File: src/rtl/sap_pkg.sv
// Shared SAP definitions: datapath widths, opcode encodings and the operand
// extension helper used by the instruction register, ALU and MAR.
package sap_pkg;

    localparam int SAP_DATA_W   = 8;
    localparam int SAP_OPCODE_W = 4;
    localparam int SAP_OPERAND_W = SAP_DATA_W - SAP_OPCODE_W;

    typedef enum logic [SAP_OPCODE_W-1:0] {
        OP_LDA = 4'h0,
        OP_ADD = 4'h1,
        OP_SUB = 4'h2,
        OP_OUT = 4'hE,
        OP_HLT = 4'hF
    } sap_opcode_e;

    function automatic logic [SAP_DATA_W-1:0] sap_extend_operand(
        input logic [SAP_OPERAND_W-1:0] operand,
        input logic                     sign_ext
    );
        logic fill;
        fill = sign_ext & operand[SAP_OPERAND_W-1];
        return {{SAP_OPCODE_W{fill}}, operand};
    endfunction

endpackage

File: src/rtl/sap_sync_fifo.sv
// Single-clock circular FIFO with occupancy count; the head word is visible
// combinationally on rd_data. A push is accepted when full only if a pop frees a slot.
module sap_sync_fifo #(
    parameter int WIDTH = 8,
    parameter int DEPTH = 4
) (
    input  logic                       clock,
    input  logic                       reset,
    input  logic                       push,
    input  logic                       pop,
    input  logic                       clear,
    input  logic [WIDTH-1:0]           wr_data,
    output logic [WIDTH-1:0]           rd_data,
    output logic [$clog2(DEPTH):0]     level,
    output logic                       full,
    output logic                       empty
);

    localparam int PTR_W = $clog2(DEPTH);
    localparam int CNT_W = PTR_W + 1;

    logic [WIDTH-1:0] mem [DEPTH];
    logic [PTR_W-1:0] wr_ptr;
    logic [PTR_W-1:0] rd_ptr;
    logic             do_push;
    logic             do_pop;

    assign full    = (level == CNT_W'(DEPTH));
    assign empty   = (level == '0);
    assign do_pop  = pop & ~empty;
    assign do_push = push & (~full | do_pop);
    assign rd_data = mem[rd_ptr];

    // Storage is never reset; only words below level are ever read out.
    always_ff @(posedge clock) begin
        if (do_push && !clear) begin
            mem[wr_ptr] <= wr_data;
        end
    end

    always_ff @(posedge clock or negedge reset) begin
        if (!reset) begin
            wr_ptr <= '0;
            rd_ptr <= '0;
            level  <= '0;
        end else if (clear) begin
            wr_ptr <= '0;
            rd_ptr <= '0;
            level  <= '0;
        end else begin
            if (do_push) begin
                wr_ptr <= wr_ptr + 1'b1;
            end
            if (do_pop) begin
                rd_ptr <= rd_ptr + 1'b1;
            end
            level <= level + CNT_W'(do_push) - CNT_W'(do_pop);
        end
    end

endmodule

File: src/rtl/instruction_prefetch_reg.sv
// SAP instruction register with a prefetch queue in front of it: holds the
// current instruction, flags dropped pushes and drives the extended operand.
module instruction_prefetch_reg
    import sap_pkg::*;
#(
    parameter int DATA_W   = SAP_DATA_W,
    parameter int OPCODE_W = SAP_OPCODE_W,
    parameter int DEPTH    = 4,
    parameter bit SIGN_EXT = 1'b0
) (
    input  logic                    clock,
    input  logic                    reset,
    input  logic                    ir_in,
    input  logic                    ir_next,
    input  logic                    flush,
    input  logic                    ir_out,
    input  logic [DATA_W-1:0]       bus_in,
    output logic [DATA_W-1:0]       q,
    output logic                    q_valid,
    output logic [OPCODE_W-1:0]     out_control,
    output logic [DATA_W-1:0]       bus_out,
    output logic                    bus_oe,
    output logic                    full,
    output logic                    empty,
    output logic [$clog2(DEPTH):0]  level,
    output logic                    overflow
);

    localparam int OPERAND_W = DATA_W - OPCODE_W;

    logic [DATA_W-1:0]    head;
    logic [OPERAND_W-1:0] operand;
    logic [DATA_W-1:0]    operand_ext;

    sap_sync_fifo #(
        .WIDTH (DATA_W),
        .DEPTH (DEPTH)
    ) u_fifo (
        .clock   (clock),
        .reset   (reset),
        .push    (ir_in),
        .pop     (ir_next),
        .clear   (flush),
        .wr_data (bus_in),
        .rd_data (head),
        .level   (level),
        .full    (full),
        .empty   (empty)
    );

    assign out_control = q[DATA_W-1 -: OPCODE_W];
    assign operand     = q[OPERAND_W-1:0];

    always_comb begin
        operand_ext = {{OPCODE_W{1'b0}}, operand};
        if (SIGN_EXT) begin
            operand_ext = {{OPCODE_W{operand[OPERAND_W-1]}}, operand};
        end
    end

    // A push into a full queue is only lost when no pop frees a slot that edge.
    always_ff @(posedge clock or negedge reset) begin
        if (!reset) begin
            q        <= '0;
            q_valid  <= 1'b0;
            overflow <= 1'b0;
        end else if (flush) begin
            q       <= '0;
            q_valid <= 1'b0;
        end else begin
            if (ir_in && full && !ir_next) begin
                overflow <= 1'b1;
            end
            if (ir_next) begin
                if (!empty) begin
                    q       <= head;
                    q_valid <= 1'b1;
                end else begin
                    q_valid <= 1'b0;
                end
            end
        end
    end

    // Operand stage samples q as it stood before this edge's pop or flush.
    always_ff @(posedge clock or negedge reset) begin
        if (!reset) begin
            bus_out <= '0;
            bus_oe  <= 1'b0;
        end else if (ir_out) begin
            bus_out <= operand_ext;
            bus_oe  <= 1'b1;
        end else begin
            bus_out <= '0;
            bus_oe  <= 1'b0;
        end
    end

endmodule

File: config.mk
export PLATFORM = ihp-sg13g2
export DESIGN_NAME = instruction_prefetch_reg
export DESIGN_NICKNAME = d
export VERILOG_FILES = /design/src/rtl/sap_pkg.sv /design/src/rtl/sap_sync_fifo.sv /design/src/rtl/instruction_prefetch_reg.sv
export SDC_FILE = /design/constraint.sdc
export NUM_CORES = 1
export LEC_CHECK = 0
export BUFFER_PORTS_ARGS = -buffer_cell sg13g2_buf_4
export CORE_MARGIN = 22
export CORE_UTILIZATION = 35
export DETAILED_ROUTE_END_ITERATION = 6
export GPL_TIMING_DRIVEN = 0
export PLACE_DENSITY = 0.5
export SLEW_MARGIN = 20
export SYNTH_ARGS = -nofsm -noshare
export SYNTH_HDL_FRONTEND = slang
export SYNTH_HIERARCHICAL = 1
export SYNTH_SLANG_ARGS = --single-unit
File: constraint.sdc
create_clock -name clock -period 1.6 [get_ports clock]
set_input_delay 0.24 -clock clock [delete_from_list [all_inputs] [get_ports clock]]
set_output_delay 0.24 -clock clock [all_outputs]
set_load 0.05 [all_outputs]
# Yosys cells after proc, flatten, opt, wreduce, memory -nomap -nowiden

Memories as Yosys holds them, arrays and structs flattened.
Index checks and enable logic that the tools add are counted.

Reductions and logical operators: 11
$mul: 0
Add/sub/neg operators: 4
Mux-type cells: 15
Order comparisons: 0
Bitwise operators: 6
Eq/ne operators: 2
Div/mod/pow operators: 0
Shifts and indexed selects: 0

Operators by type and width:

| operator                                                      | count |
|---|---|
| 8-bit 2-to-1 mux                                              | 3 |
| 2-bit 2-to-1 mux                                              | 4 |
| 1-bit 2-to-1 mux                                              | 6 |
| 2-bit nonzero test                                            | 3 |
| 2-bit by 1-bit adder with 2-bit output, second input constant | 2 |
| 4-bit 2-to-1 mux                                              | 1 |
| 2-bit AND reduction                                           | 2 |
| 3-bit by 1-bit adder with 3-bit output                        | 1 |
| 3-bit equality test, second input constant                    | 1 |
| 1-bit logical AND                                             | 3 |
| 3-bit logical NOT                                             | 1 |
| 3-bit 2-to-1 mux                                              | 1 |
| 1-bit inverter                                                | 3 |
| 3-bit by 1-bit subtractor with 3-bit output                   | 1 |
| 1-bit bitwise AND                                             | 2 |
| 1-bit logical NOT                                             | 2 |
| 2-bit != test, second input constant                          | 1 |
| 1-bit bitwise OR                                              | 1 |

Bits in writable memories: 32
Output and inout port bits: 28
Bits of input ports: 14
Memories kept: 1
Latch bits: 0
Bits in registers: 22
Bits in read-only memories: 0
Logic and storage cells: 47

Memories:

| memory     | depth | bits a word | read ports | clocked after Yosys merged registers in | write ports | line                | text |
|---|---|---|---|---|---|---|---|
| u_fifo.mem | 4     | 8           | 1          | 0                                       | 1           | sap_sync_fifo.sv:22 | `logic [WIDTH-1:0] mem [DEPTH];` |

# Longest topological paths before layout

Gate-level depths: netlist of the first run.

Word-level depth: 8
Mapped depth: 6
Depth with buffers taken out: 4

# By module

Netlist of the first run, hierarchy kept.

By module, submodules not included:

| module                   | area each (um^2) | times used | cells an instance | sequential area each (um^2) |
|---|---|---|---|---|
| sap_sync_fifo            | 3347.5           | 1          | 136               | 1910.6 |
| instruction_prefetch_reg | 1266.5           | 1          | 62                | 734.8 |

# Worst setup path before layout of the first run

No wires, ideal clock.

Kind: register -> register
Start: register u_fifo.level[1]
End: register q[0]
Setup time: 0.118 ns
Setup slack: 0.086 ns
Period minus slack after synthesis: 1.514 ns
Stages on the path, launching flop included: 6
Path buffers: 2
Arrival: 1.396 ns
Required time: 1.482 ns
Cell sequence: dfrbpq_1 -> buf_8 -> nor3_1 -> nor2b_2 -> buf_8 -> mux2_1

Cells in the longest elaborated chain, start to end: 3

Ends and longest elaborated chain:

| item                          | line                           | text |
|---|---|---|
| start: declaration            | sap_sync_fifo.sv:14            | `output logic [$clog2(DEPTH):0] level,` |
| start signal: assignment      | sap_sync_fifo.sv:57            | `level <= level + CNT_W'(do_push) - CNT_W'(do_pop);` |
| 3-bit logical NOT             | sap_sync_fifo.sv:29            | `assign empty = (level == '0);` |
| via empty                     | instruction_prefetch_reg.sv:24 | `output logic empty,` |
| 2-bit != test (no line)       | n/a                            |  |
| 2-bit AND reduction (no line) | n/a                            |  |
| end signal: assignment        | instruction_prefetch_reg.sv:64 | `q <= '0;` |
| end signal: assignment        | instruction_prefetch_reg.sv:68 | `q <= '0;` |
| end signal: assignment        | instruction_prefetch_reg.sv:76 | `q <= head;` |
| end: declaration              | instruction_prefetch_reg.sv:18 | `output logic [DATA_W-1:0] q,` |

The timed path passes the listed nets, and every way through them passes these cells.
A chain may end at the register's enable or synchronous reset.

# Worst setup path after layout of the first run

Start: register u_fifo.level[1]
End: memory u_fifo.mem[2][1]

Cells in the longest elaborated chain, start to end: 8
Elaborated cells between the ends (all ways): 10
Those cells by class: eq/ne: 1; mux: 2; bitwise: 5; reduce/logical: 2

Ends and longest elaborated chain:

| item                                     | line                | text |
|---|---|---|
| 3-bit logical NOT                        | sap_sync_fifo.sv:29 |  |
| 1-bit inverter                           | sap_sync_fifo.sv:30 | `assign do_pop = pop & ~empty;` |
| 1-bit bitwise AND                        | sap_sync_fifo.sv:30 |  |
| 1-bit bitwise OR *                       | sap_sync_fifo.sv:31 | `assign do_push = push & (~full \| do_pop);` |
| 1-bit bitwise AND *                      | sap_sync_fifo.sv:31 |  |
| 1-bit logical AND *                      | sap_sync_fifo.sv:36 | `if (do_push && !clear) begin` |
| 1-bit 2-to-1 mux *                       | sap_sync_fifo.sv:36 |  |
| 1-bit 2-to-1 mux (not written as such) * | sap_sync_fifo.sv:37 | `mem[wr_ptr] <= wr_data;` |
| end: declaration                         | sap_sync_fifo.sv:22 |  |

Every way passes the cells marked *; elsewhere a longest branch is shown, timed or not.

==> results.py, run 1 <==
metrics = {
    "floorplan": {
        "start_util": 0.355,
        "nWellTaps": 0,
        "die-area_mm2": 0.0252,
        "rows": 30,
        "coreArea_mm2": 0.0130,
        "ios": 42,
        "die_w_um": 159,
        "die_y_um": 159,
    },
    "place": {
        "hpwl_mm": 5.83,
        "dp_cells": 280,
        "gp_congestion": 0.506,
        "port_buffers": 36,
    },
    "synth": {
        "synth_area_mm2": 0.00461,
        "synth_top_flop_cell": "dfrbpq_1",
        "ys_warn_count": 4,
        "syn_area_per_cell_um2": 23.3,
        "ys_types": 28,
        "synth-seq-cells": 54,
        "yosysSeqAreaShare": 0.573,
        "synthCells": 198,
    },
    "worst_setup_path": {
        "cp-endpoint": "u_fifo/mem[2][1]",
        "start_kind": "flip-flop",
        "reg2reg_to": "u_fifo/mem[2][1]",
        "path_cells": "buf_8, buf_1, or2_2, o21ai_1, or4_2, buf_2, mux2_1",
        "cp_max_fo": 8,
        "slowest_stage": "dfrbpq_1",
        "slowest_delay_ps": 200,
        "critPathBufInv": 3,
        "worstReg2RegStart": "u_fifo/level[1]",
        "ff2ff_path_depth": 7,
        "worst_ep_required_time_ps": 1720,
        "path_depth": 7,
        "cp-end-kind": "flip-flop",
        "crit_path_start": "u_fifo/level[1]",
        "critPathArrivalTime_ps": 1520,
        "r2r_setup_slack_ps": 200,
        "criticalPathCategory": "flip-flop to flip-flop",
        "cp_top_family": "buffers and inverters",
    },
    "sta": {
        "slew_headroom": 0.855,
        "fin_hold_ws_ps": 111,
        "finalHoldViolations": 0,
        "finalSetupViolCount": 0,
        "grt_setup_unrepaired": "no",
        "worst_pin_slew_ps": 365,
        "max_freq_ghz": 0.713,
        "drv_fanout": 0,
        "clock_skew_ps": 7.88,
        "post-route-min-period_ps": 1400,
        "period_share": 0.876,
        "final_max_slew_viol_count": 0,
        "fin_tns_setup_ps": 0,
    },
    "detailed_routing": {
        "drc": 0,
        "vias_per_cell": 5.44,
        "antenna_left": 0,
        "wl_per_cell_um": 26.4,
        "vias": 1588,
        "routed_wl_mm": 7.71,
        "first_pass_iters": 4,
        "dr.first_iter.drc_count": 52,
    },
    "global_routing": {
        "grt_usage": 0.0438,
        "grt_pass1_vias": 1825,
        "grt-ovfl-total": 0,
        "grt_max_degree": 9,
        "antenna_found_initial": 0,
        "grt_first_pass_wirelength_mm": 12.3,
    },
    "status": {
        "status": "completed",
    },
    "worst_hold_path": {
        "hold_path_depth": 1,
        "min_path_type": "input pin to flip-flop",
    },
    "pwr": {
        "vdd_drop_max_uv": 4310,
        "p_leak_uw": 0.496,
        "total_power_uw": 3270,
        "power.density_mw_per_mm2": 580,
    },
    "layout": {
        "final_cells": 292,
        "multiInputGateArea_mm2": 0.00174,
        "fin_util": 0.434,
        "drive_gt1_frac": 0.199,
        "area_growth_pct": 22.3,
        "n_antenna_cell": 0,
        "regArea_mm2": 0.00265,
        "fillCellCount": 764,
        "nNetsFinal": 306,
    },
    "clock_tree": {
        "clk_latency_ps": 230,
        "root_buffer": "buf_4",
        "cts_buffers": 9,
        "holdBufCountCts": 0,
        "cts_num_sinks": 54,
        "clockBufferDepth": 2,
        "cts_tree": "done",
        "h-tree-depth": 3,
        "clk_pin_slew_worst_paths_ps": 50,
    },
    "run": {
        "max-cap-violations": 0,
    },
}
-- area by class of cell --
class,count,share of cell area
repair buffers,49,0.112
multi-input cells,119,0.308
plain buffers,18,0.0350
flip-flops and latches,54,0.469
tie cells,36,0.0463
inverters,5,0.00482
clock buffers,9,0.0232
clock inverters,2,0.00193
-- worst min-delay path by stage --
stage / startpoint / end
CTS: ir_out / bus_oe
global route: ir_out / bus_oe
floorplan: ir_out / bus_oe
detailed placement: q[3] / bus_out[3]
finish: ir_out / bus_oe
global placement: q[2] / bus_out[2]
-- flip-flops by register name, summed over array words and instances, names as in the netlist --
signal and cells:
u_fifo/mem 32, u_fifo/wr_ptr 2, q_valid 1, q 8
u_fifo/level 3, u_fifo/rd_ptr 2, bus_out 4, overflow 1
bus_oe 1
-- layout by cell type, fill, tap and decap left out, drive strengths merged --
cell type	instances
tiehi	32
nand2b	6
xor2	1
and2	7
xnor2	3
dfrbpq	54
mux2	40
buf	76
nand4	2
nor2	10
a21oi	4
and3	1
or4	1
mux4	8
a221oi	1
nor3	3
or2	3
o21ai	5
tielo	4
nor2b	19
nor4	2
a22oi	2
a21o	1
inv	7
-- per-stage QoR --
| step | cell area, um^2 | worst slack [ps] |
|---|---|---|
| 2_1_floorplan | 4860 | 86.1 |
| 3_3_place_gp | 5380 | 79.2 |
| 6_report | 5640 | 198 |
| 3_5_place_dp | 5470 | -81.6 |
| 5_1_grt | 5640 | 91.2 |
| 4_1_cts | 5640 | 99.1 |
-- report_power, final --
| part | total, uW | switching, uW | internal [uW] |
|---|---|---|---|
| Sequential | 2260 | 87.7 | 2170 |
| Combinational | 522 | 215 | 307 |
| Clock | 492 | 280 | 211 |
-- cells in the mapped netlist, types with 2 or more instances --
cell      count  area share
dfrbpq_1     54        0.57
mux2_1       40        0.16
nor2b_1      18       0.035
buf_1        13       0.020
nor2_1       10       0.016
mux4_1        8       0.066
and2_1        7       0.014
nand2b_1      6       0.012
inv_1         5      0.0059
o21ai_1       5      0.0098
a21oi_1       4      0.0079
buf_8         4       0.020
nor3_1        3      0.0059
or2_2         3      0.0071
xnor2_1       3      0.0094
a22oi_1       2      0.0047
nand4_1       2      0.0047
-- cells by family (layout without fill, tap and decap cells) --
family / Yosys count / after routing / share of synthesized area
other cells: 2 / 36 / 0.00315
flops: 54 / 54 / 0.573
buf+inv: 23 / 83 / 0.0488
simple gates: 54 / 54 / 0.111
compound gates: 13 / 13 / 0.0283
xor+xnor: 4 / 4 / 0.0126
mux: 48 / 48 / 0.223
-- what timing repair did --
action / in CTS / in global routing
setup buffers: 1 / 0
endpoints found under the hold margin: 0 / 0
pin swaps: 1 / 0
resized for setup: 0 / 1
setup endpoints to repair: 8 / 1
-- worst register-to-register path: stages (launching register included) --
cell and delay [ps]:
dfrbpq_1 200, buf_8 80, buf_1 130, or2_2 170, o21ai_1 200, or4_2 150, buf_2 160, mux2_1 190
-- layer usage --
metal   vias up  wire length (um)  global-route usage
Metal5        -                 0                   0
Metal4        0                12                   0
Metal3        6              3700              0.0750
Metal2      701              4000               0.103
Metal1      881                 -                   -
Note: power is estimated with default switching activity, not from simulation.
==> run 2, diff against run 1 <==
CAP_MARGIN = 20   (was not set)
SETUP_SLACK_MARGIN = 0.3   (was not set)
==> run 2 against run 1 <==
First-iteration DRC count grew 52%. Sequential share of layout area down 0.58 points. Count of clock-buffer cells in the layout up 5. Final area rose by 1.4%. Sequential cell count unchanged. Wire length increased by 2.4%. Global-route usage rose by 0.082 points. Final cell count grew 2.4%. Non-clock buffer count grew 2. Register-to-register slack improved by 170 ps. Largest power group unchanged. Sequential power hardly changed. Clock power is 9.8% higher.
==> results.py, run 2 (synthesized netlist as in run 1, its figures left out) <==
metrics = {
    "detailed_routing": {
        "routed_wl_mm": 7.90,
        "wl_metal4_um": 128,
        "first_pass_iters": 4,
        "metal3_length_mm": 3.78,
        "wl_per_cell_um": 26.4,
        "dr.first_iter.drc_count": 79,
        "antenna_left": 0,
        "vias": 1626,
        "vias_per_cell": 5.44,
        "drc": 0,
        "wl_metal2_mm": 3.99,
    },
    "floorplan": {
        "die-area_mm2": 0.0252,
        "die_y_um": 159,
        "ios": 42,
        "coreArea_mm2": 0.0130,
        "rows": 30,
        "die_w_um": 159,
        "nWellTaps": 0,
        "start_util": 0.355,
    },
    "layout": {
        "multiInputGateArea_mm2": 0.00174,
        "drive_gt1_frac": 0.221,
        "mostFrequentLayoutCells": "52 x dfrbpq_1, 47 x buf_4, 40 x mux2_1",
        "n_antenna_cell": 0,
        "largest-register": "u_fifo/mem",
        "nNetsFinal": 308,
        "final_common_cell": "dfrbpq_1",
        "final_cells": 299,
        "largest_register_ffs": 32,
        "fillCellCount": 780,
        "stdcell_area_mm2": 0.00572,
        "regArea_mm2": 0.00265,
        "area_growth_pct": 24.0,
        "top_regs": "u_fifo/mem (32), q (8), bus_out (4)",
        "fin_util": 0.440,
    },
    "sta": {
        "worst_pin_slew_ps": 275,
        "final_max_slew_viol_count": 0,
        "max_freq_ghz": 0.812,
        "clock_skew_ps": 6.45,
        "post-route-min-period_ps": 1230,
        "finalHoldViolations": 0,
        "drv_fanout": 0,
        "finalSetupViolCount": 0,
        "fin_tns_setup_ps": 0,
        "period_share": 0.770,
        "slew_headroom": 0.891,
        "grt_setup_unrepaired": "no",
    },
    "global_routing": {
        "grt_pass1_vias": 1793,
        "antenna_found_initial": 0,
        "grt_usage": 0.0446,
        "grt-ovfl-total": 0,
        "grt_max_degree": 9,
        "grt_first_pass_wirelength_mm": 12.3,
    },
    "clock_tree": {
        "clockBufferDepth": 2,
        "cts_tree": "done",
        "clk_latency_ps": 230,
        "root_buffer": "buf_4",
        "cts_buffers": 9,
        "clk_pin_slew_worst_paths_ps": 50,
        "holdBufCountCts": 0,
        "cts_num_sinks": 54,
        "h-tree-depth": 3,
    },
    "pwr": {
        "vdd_drop_max_uv": 3500,
        "power.density_mw_per_mm2": 581,
        "total_power_uw": 3320,
        "p_leak_uw": 0.489,
    },
    "run": {
        "max-cap-violations": 0,
    },
    "worst_setup_path": {
        "cp-end-kind": "flip-flop",
        "critPathArrivalTime_ps": 1350,
        "criticalPathCategory": "flip-flop to flip-flop",
        "worst_ep_required_time_ps": 1720,
        "cp_max_fo": 8,
        "start_kind": "flip-flop",
    },
    "status": {
        "status": "completed",
    },
    "place": {
        "dp_cells": 280,
        "port_buffers": 36,
        "hpwl_mm": 5.85,
        "gp_congestion": 0.513,
        "place_area_mm2": 0.00548,
    },
    "worst_hold_path": {
        "min_path_type": "input pin to flip-flop",
    },
}
[run 2: cell count changes in the layout (fill, tap and decap cells not counted), sizes merged]
cell	before	now
buf	76	83
[run 2: per-stage QoR]
| stage | worst slack, ps | hold slack [ps] |
|---|---|---|
| global placement | 48.3 | 277 |
| floorplan | 313 | 272 |
| CTS | 320 | 91.6 |
| finish | 368 | 105 |
| detailed placement | -98.1 | 280 |
| global route | 301 | 72.2 |
[run 2: layout make-up]
| class | count | area share |
|---|---|---|
| plain buffers | 18 | 0.0362 |
| clock buffers | 14 | 0.0292 |
| clock inverters | 2 | 0.00190 |
| inverters | 5 | 0.00476 |
| multi-input cells | 119 | 0.304 |
| flip-flops and latches | 54 | 0.463 |
| tie cells | 36 | 0.0457 |
| repair buffers | 51 | 0.115 |
[run 2: path summary, 6_finish.rpt]
check                                start                to  slack [ps]  cells past startpoint
min                                 ir_out            bus_oe         110                      1
min in group asynchronous            reset   u_fifo/level[1]         340                      2
min reg2reg                           q[2]        bus_out[2]         290                      1
max                        u_fifo/level[1]  u_fifo/mem[0][3]         370                      8
max in group asynchronous            reset        bus_out[0]         800                      4
max reg2reg                u_fifo/level[1]  u_fifo/mem[0][3]         370                      8
[run 2: repair_timing]
action                     4_1_cts  5_1_grt
setup endpoints to repair       38       30
resized for setup                4        4
pin swaps                        2        1
setup buffers                    2        1
gates cloned                     0        0
[run 2: worst max-delay path, cell delays in order, from the launching register on]
cell and delay [ps]:
dfrbpq_2 200, buf_8 70, buf_4 100, or2_2 100
o21ai_1 80, buf_2 100, nor4_2 160, buf_8 140
mux2_1 160
[run 2: power breakdown]
part | internal (uW) | total, uW | switching [uW]
sequential | 2170 | 2260 | 89.5
combinational | 309 | 525 | 215
clock | 246 | 540 | 293
total | 2720 | 3320 | 598
[run 2: layer usage]
metal   GRT usage  vias to the layer above  part of all wire
Metal5          0                        -                 0
Metal4          0                        0             0.016
Metal3     0.0750                       20              0.48
Metal2      0.107                      711              0.51
Metal1          -                      895                 -
==> run 3, diff against run 2 <==
ABC_AREA = 1   (was not set)
clock period = 1.2 ns   (was 1.6 ns; I/O delays follow)
==> run 3 against run 2 <==
Fmax increased by 12%. Critical endpoint is now u_fifo/level[2]. Wire length increased by 34%. Sequential cell count unchanged. Register-to-register slack got worse by 270 ps. First-iteration DRC count increased by 5.1%. Critical path depth increased by 2. Clock power increased by 36%. Synthesized area about the same. Die area about the same. Highest routed layer unchanged.
==> results.py, run 3 <==
metrics = {
    "floorplan": {
        "start_util": 0.355,
        "ios": 42,
        "nWellTaps": 0,
        "coreArea_mm2": 0.0130,
        "rows": 30,
        "die_y_um": 159,
        "die_w_um": 159,
        "die-area_mm2": 0.0252,
    },
    "synth": {
        "ys_warn_count": 4,
        "ys_top_cells_by_count": "67 x nand2_1, 54 x dfrbpq_1, 35 x o21ai_1",
        "synth_top_flop_cell": "dfrbpq_1",
        "synth-seq-cells": 54,
        "yosysTopAreaCell": "dfrbpq_1",
        "yosysSeqAreaShare": 0.573,
        "synthCells": 280,
        "synth_top_cell_area_share": 0.573,
        "synth_area_mm2": 0.00462,
        "ys_types": 26,
        "yosysMostFrequentCell": "nand2_1",
        "synth_area_leaders": "dfrbpq_1 57%, nand2_1 11%, o21ai_1 6.9%",
        "syn_area_per_cell_um2": 16.5,
    },
    "detailed_routing": {
        "antenna_left": 0,
        "drc": 0,
        "first_pass_iters": 4,
        "routed_wl_mm": 10.6,
        "wl_metal4_um": 325,
        "dr.first_iter.drc_count": 83,
        "wl_per_cell_um": 25.1,
        "wl_metal2_mm": 5.37,
        "metal3_length_mm": 4.86,
        "vias_per_cell": 5.29,
        "vias": 2222,
    },
    "worst_setup_path": {
        "cp_max_fo": 3,
        "worst_ep_required_time_ps": 1330,
        "criticalPathCategory": "flip-flop to flip-flop",
        "cp-end-kind": "flip-flop",
        "start_kind": "flip-flop",
        "critPathArrivalTime_ps": 1230,
    },
    "global_routing": {
        "grt_first_pass_wirelength_mm": 16.2,
        "antenna_found_initial": 0,
        "grt-ovfl-total": 0,
        "grt_usage": 0.0574,
        "grt_max_degree": 9,
        "grt_pass1_vias": 2351,
    },
    "layout": {
        "largest-register": "u_fifo/mem",
        "stdcell_area_mm2": 0.00682,
        "nNetsFinal": 429,
        "fillCellCount": 730,
        "largest_register_ffs": 32,
        "area_growth_pct": 47.7,
        "final_common_cell": "dfrbpq_1",
        "top_regs": "u_fifo/mem (32), q (8), bus_out (4)",
        "drive_gt1_frac": 0.312,
        "mostFrequentLayoutCells": "51 x dfrbpq_1, 50 x nand2_1, 46 x buf_4",
        "fin_util": 0.524,
        "n_antenna_cell": 0,
    },
    "clock_tree": {
        "h-tree-depth": 3,
        "cts_buffers": 9,
        "clockBufferDepth": 2,
        "root_buffer": "buf_4",
        "cts_num_sinks": 54,
        "clk_pin_slew_worst_paths_ps": 50,
        "cts_tree": "done",
        "holdBufCountCts": 0,
        "clk_latency_ps": 240,
    },
    "sta": {
        "period_share": 0.920,
        "post-route-min-period_ps": 1100,
        "fin_tns_setup_ps": 0,
        "fin_hold_ws_ps": 45.3,
        "drv_fanout": 0,
        "finalSetupViolCount": 0,
        "max_freq_ghz": 0.906,
        "finalHoldViolations": 0,
        "clock_skew_ps": 6.83,
        "grt_setup_unrepaired": "yes",
        "worst_pin_slew_ps": 247,
        "final_max_slew_viol_count": 0,
        "slew_headroom": 0.902,
    },
    "worst_hold_path": {
        "min_path_type": "input pin to flip-flop",
    },
    "pwr": {
        "p_leak_uw": 0.441,
        "vdd_drop_max_uv": 8620,
        "power.density_mw_per_mm2": 924,
        "total_power_uw": 6300,
    },
    "status": {
        "status": "completed",
    },
    "place": {
        "port_buffers": 37,
        "hpwl_mm": 7.24,
        "place_area_mm2": 0.00554,
        "gp_congestion": 0.504,
    },
    "run": {
        "max-cap-violations": 0,
    },
}
==> run 3: cell count changes after synthesis, moves of 8 or more <==
cell     before  now
nand2_1       0   67
mux2_1       40    0
o21ai_1       5   35
nand3_1       0   28
inv_1         5   22
nor2b_1      18    1
a21oi_1       4   18
mux4_1        8    0
nor2_1       10    2
==> run 3: layer usage <==
metal / part of all wire / up-vias / global-route usage
Metal1: - / 1195 / -
Metal2: 0.51 / 989 / 0.143
Metal3: 0.46 / 38 / 0.0930
Metal4: 0.031 / 0 / 0
Metal5: 0 / - / 0
==> run 3: repair_timing <==
item,CTS,global route
pin swaps,31,19
setup endpoints to repair,48,48
resized for setup,76,31
setup buffers,30,7
cloned,0,0
==> run 3: power by group <==
| part | internal (uW) | switching, uW |
|---|---|---|
| combinational | 1070 | 1110 |
| sequential | 3180 | 212 |
| clock | 329 | 405 |
==> run 3: cell type report <==
type	count	area (um^2)	area share
buffer	21	399	0.0585
clock buffer	14	167	0.0245
clock inverter	2	10.9	0.00160
inverter	26	172	0.0253
multi-input combinational	177	1610	0.236
sequential	54	2650	0.389
tie	36	261	0.0383
timing repair buffer	90	1550	0.227
==> run 3: logic make-up after synthesis <==
logic type	synth area share
DFF	0.573
other	0.00314
buffers and inverters	0.0904
and+or+nand+nor	0.204
AOI/OAI and AO/OA	0.123
xor gates and xnor gates	0.00629
==> run 3: critical path, stage by stage, from the launching register on <==
cell and delay (ps):
dfrbpq_2 210, buf_8 80, nor2_2 30, nand2_2 40
nand3_1 140, buf_2 130, nand2_2 40, nand3_1 120
nand2_1 80, nand2b_2 50, nor2b_2 80
==> run 3: final timing paths <==
check	cells past startpoint	from	slack [ps]	endpoint
setup / recovery	10	u_fifo/level[2]	100	u_fifo/level[2]
max in group asynchronous	3	reset	590	q[2]
hold / removal	1	ir_out	50	bus_oe
setup reg to reg	10	u_fifo/level[2]	100	u_fifo/level[2]
min in group asynchronous	2	reset	300	q[7]
hold reg to reg	2	q[2]	290	bus_out[2]
==> run 3: stage by stage <==
stage                     cells  setup WS [ps]
after floorplan             314          -89.4
after global routing        420           11.5
final                       420           96.4
after global placement      351          -21.6
after detailed placement    367           -423
after CTS                   413            108
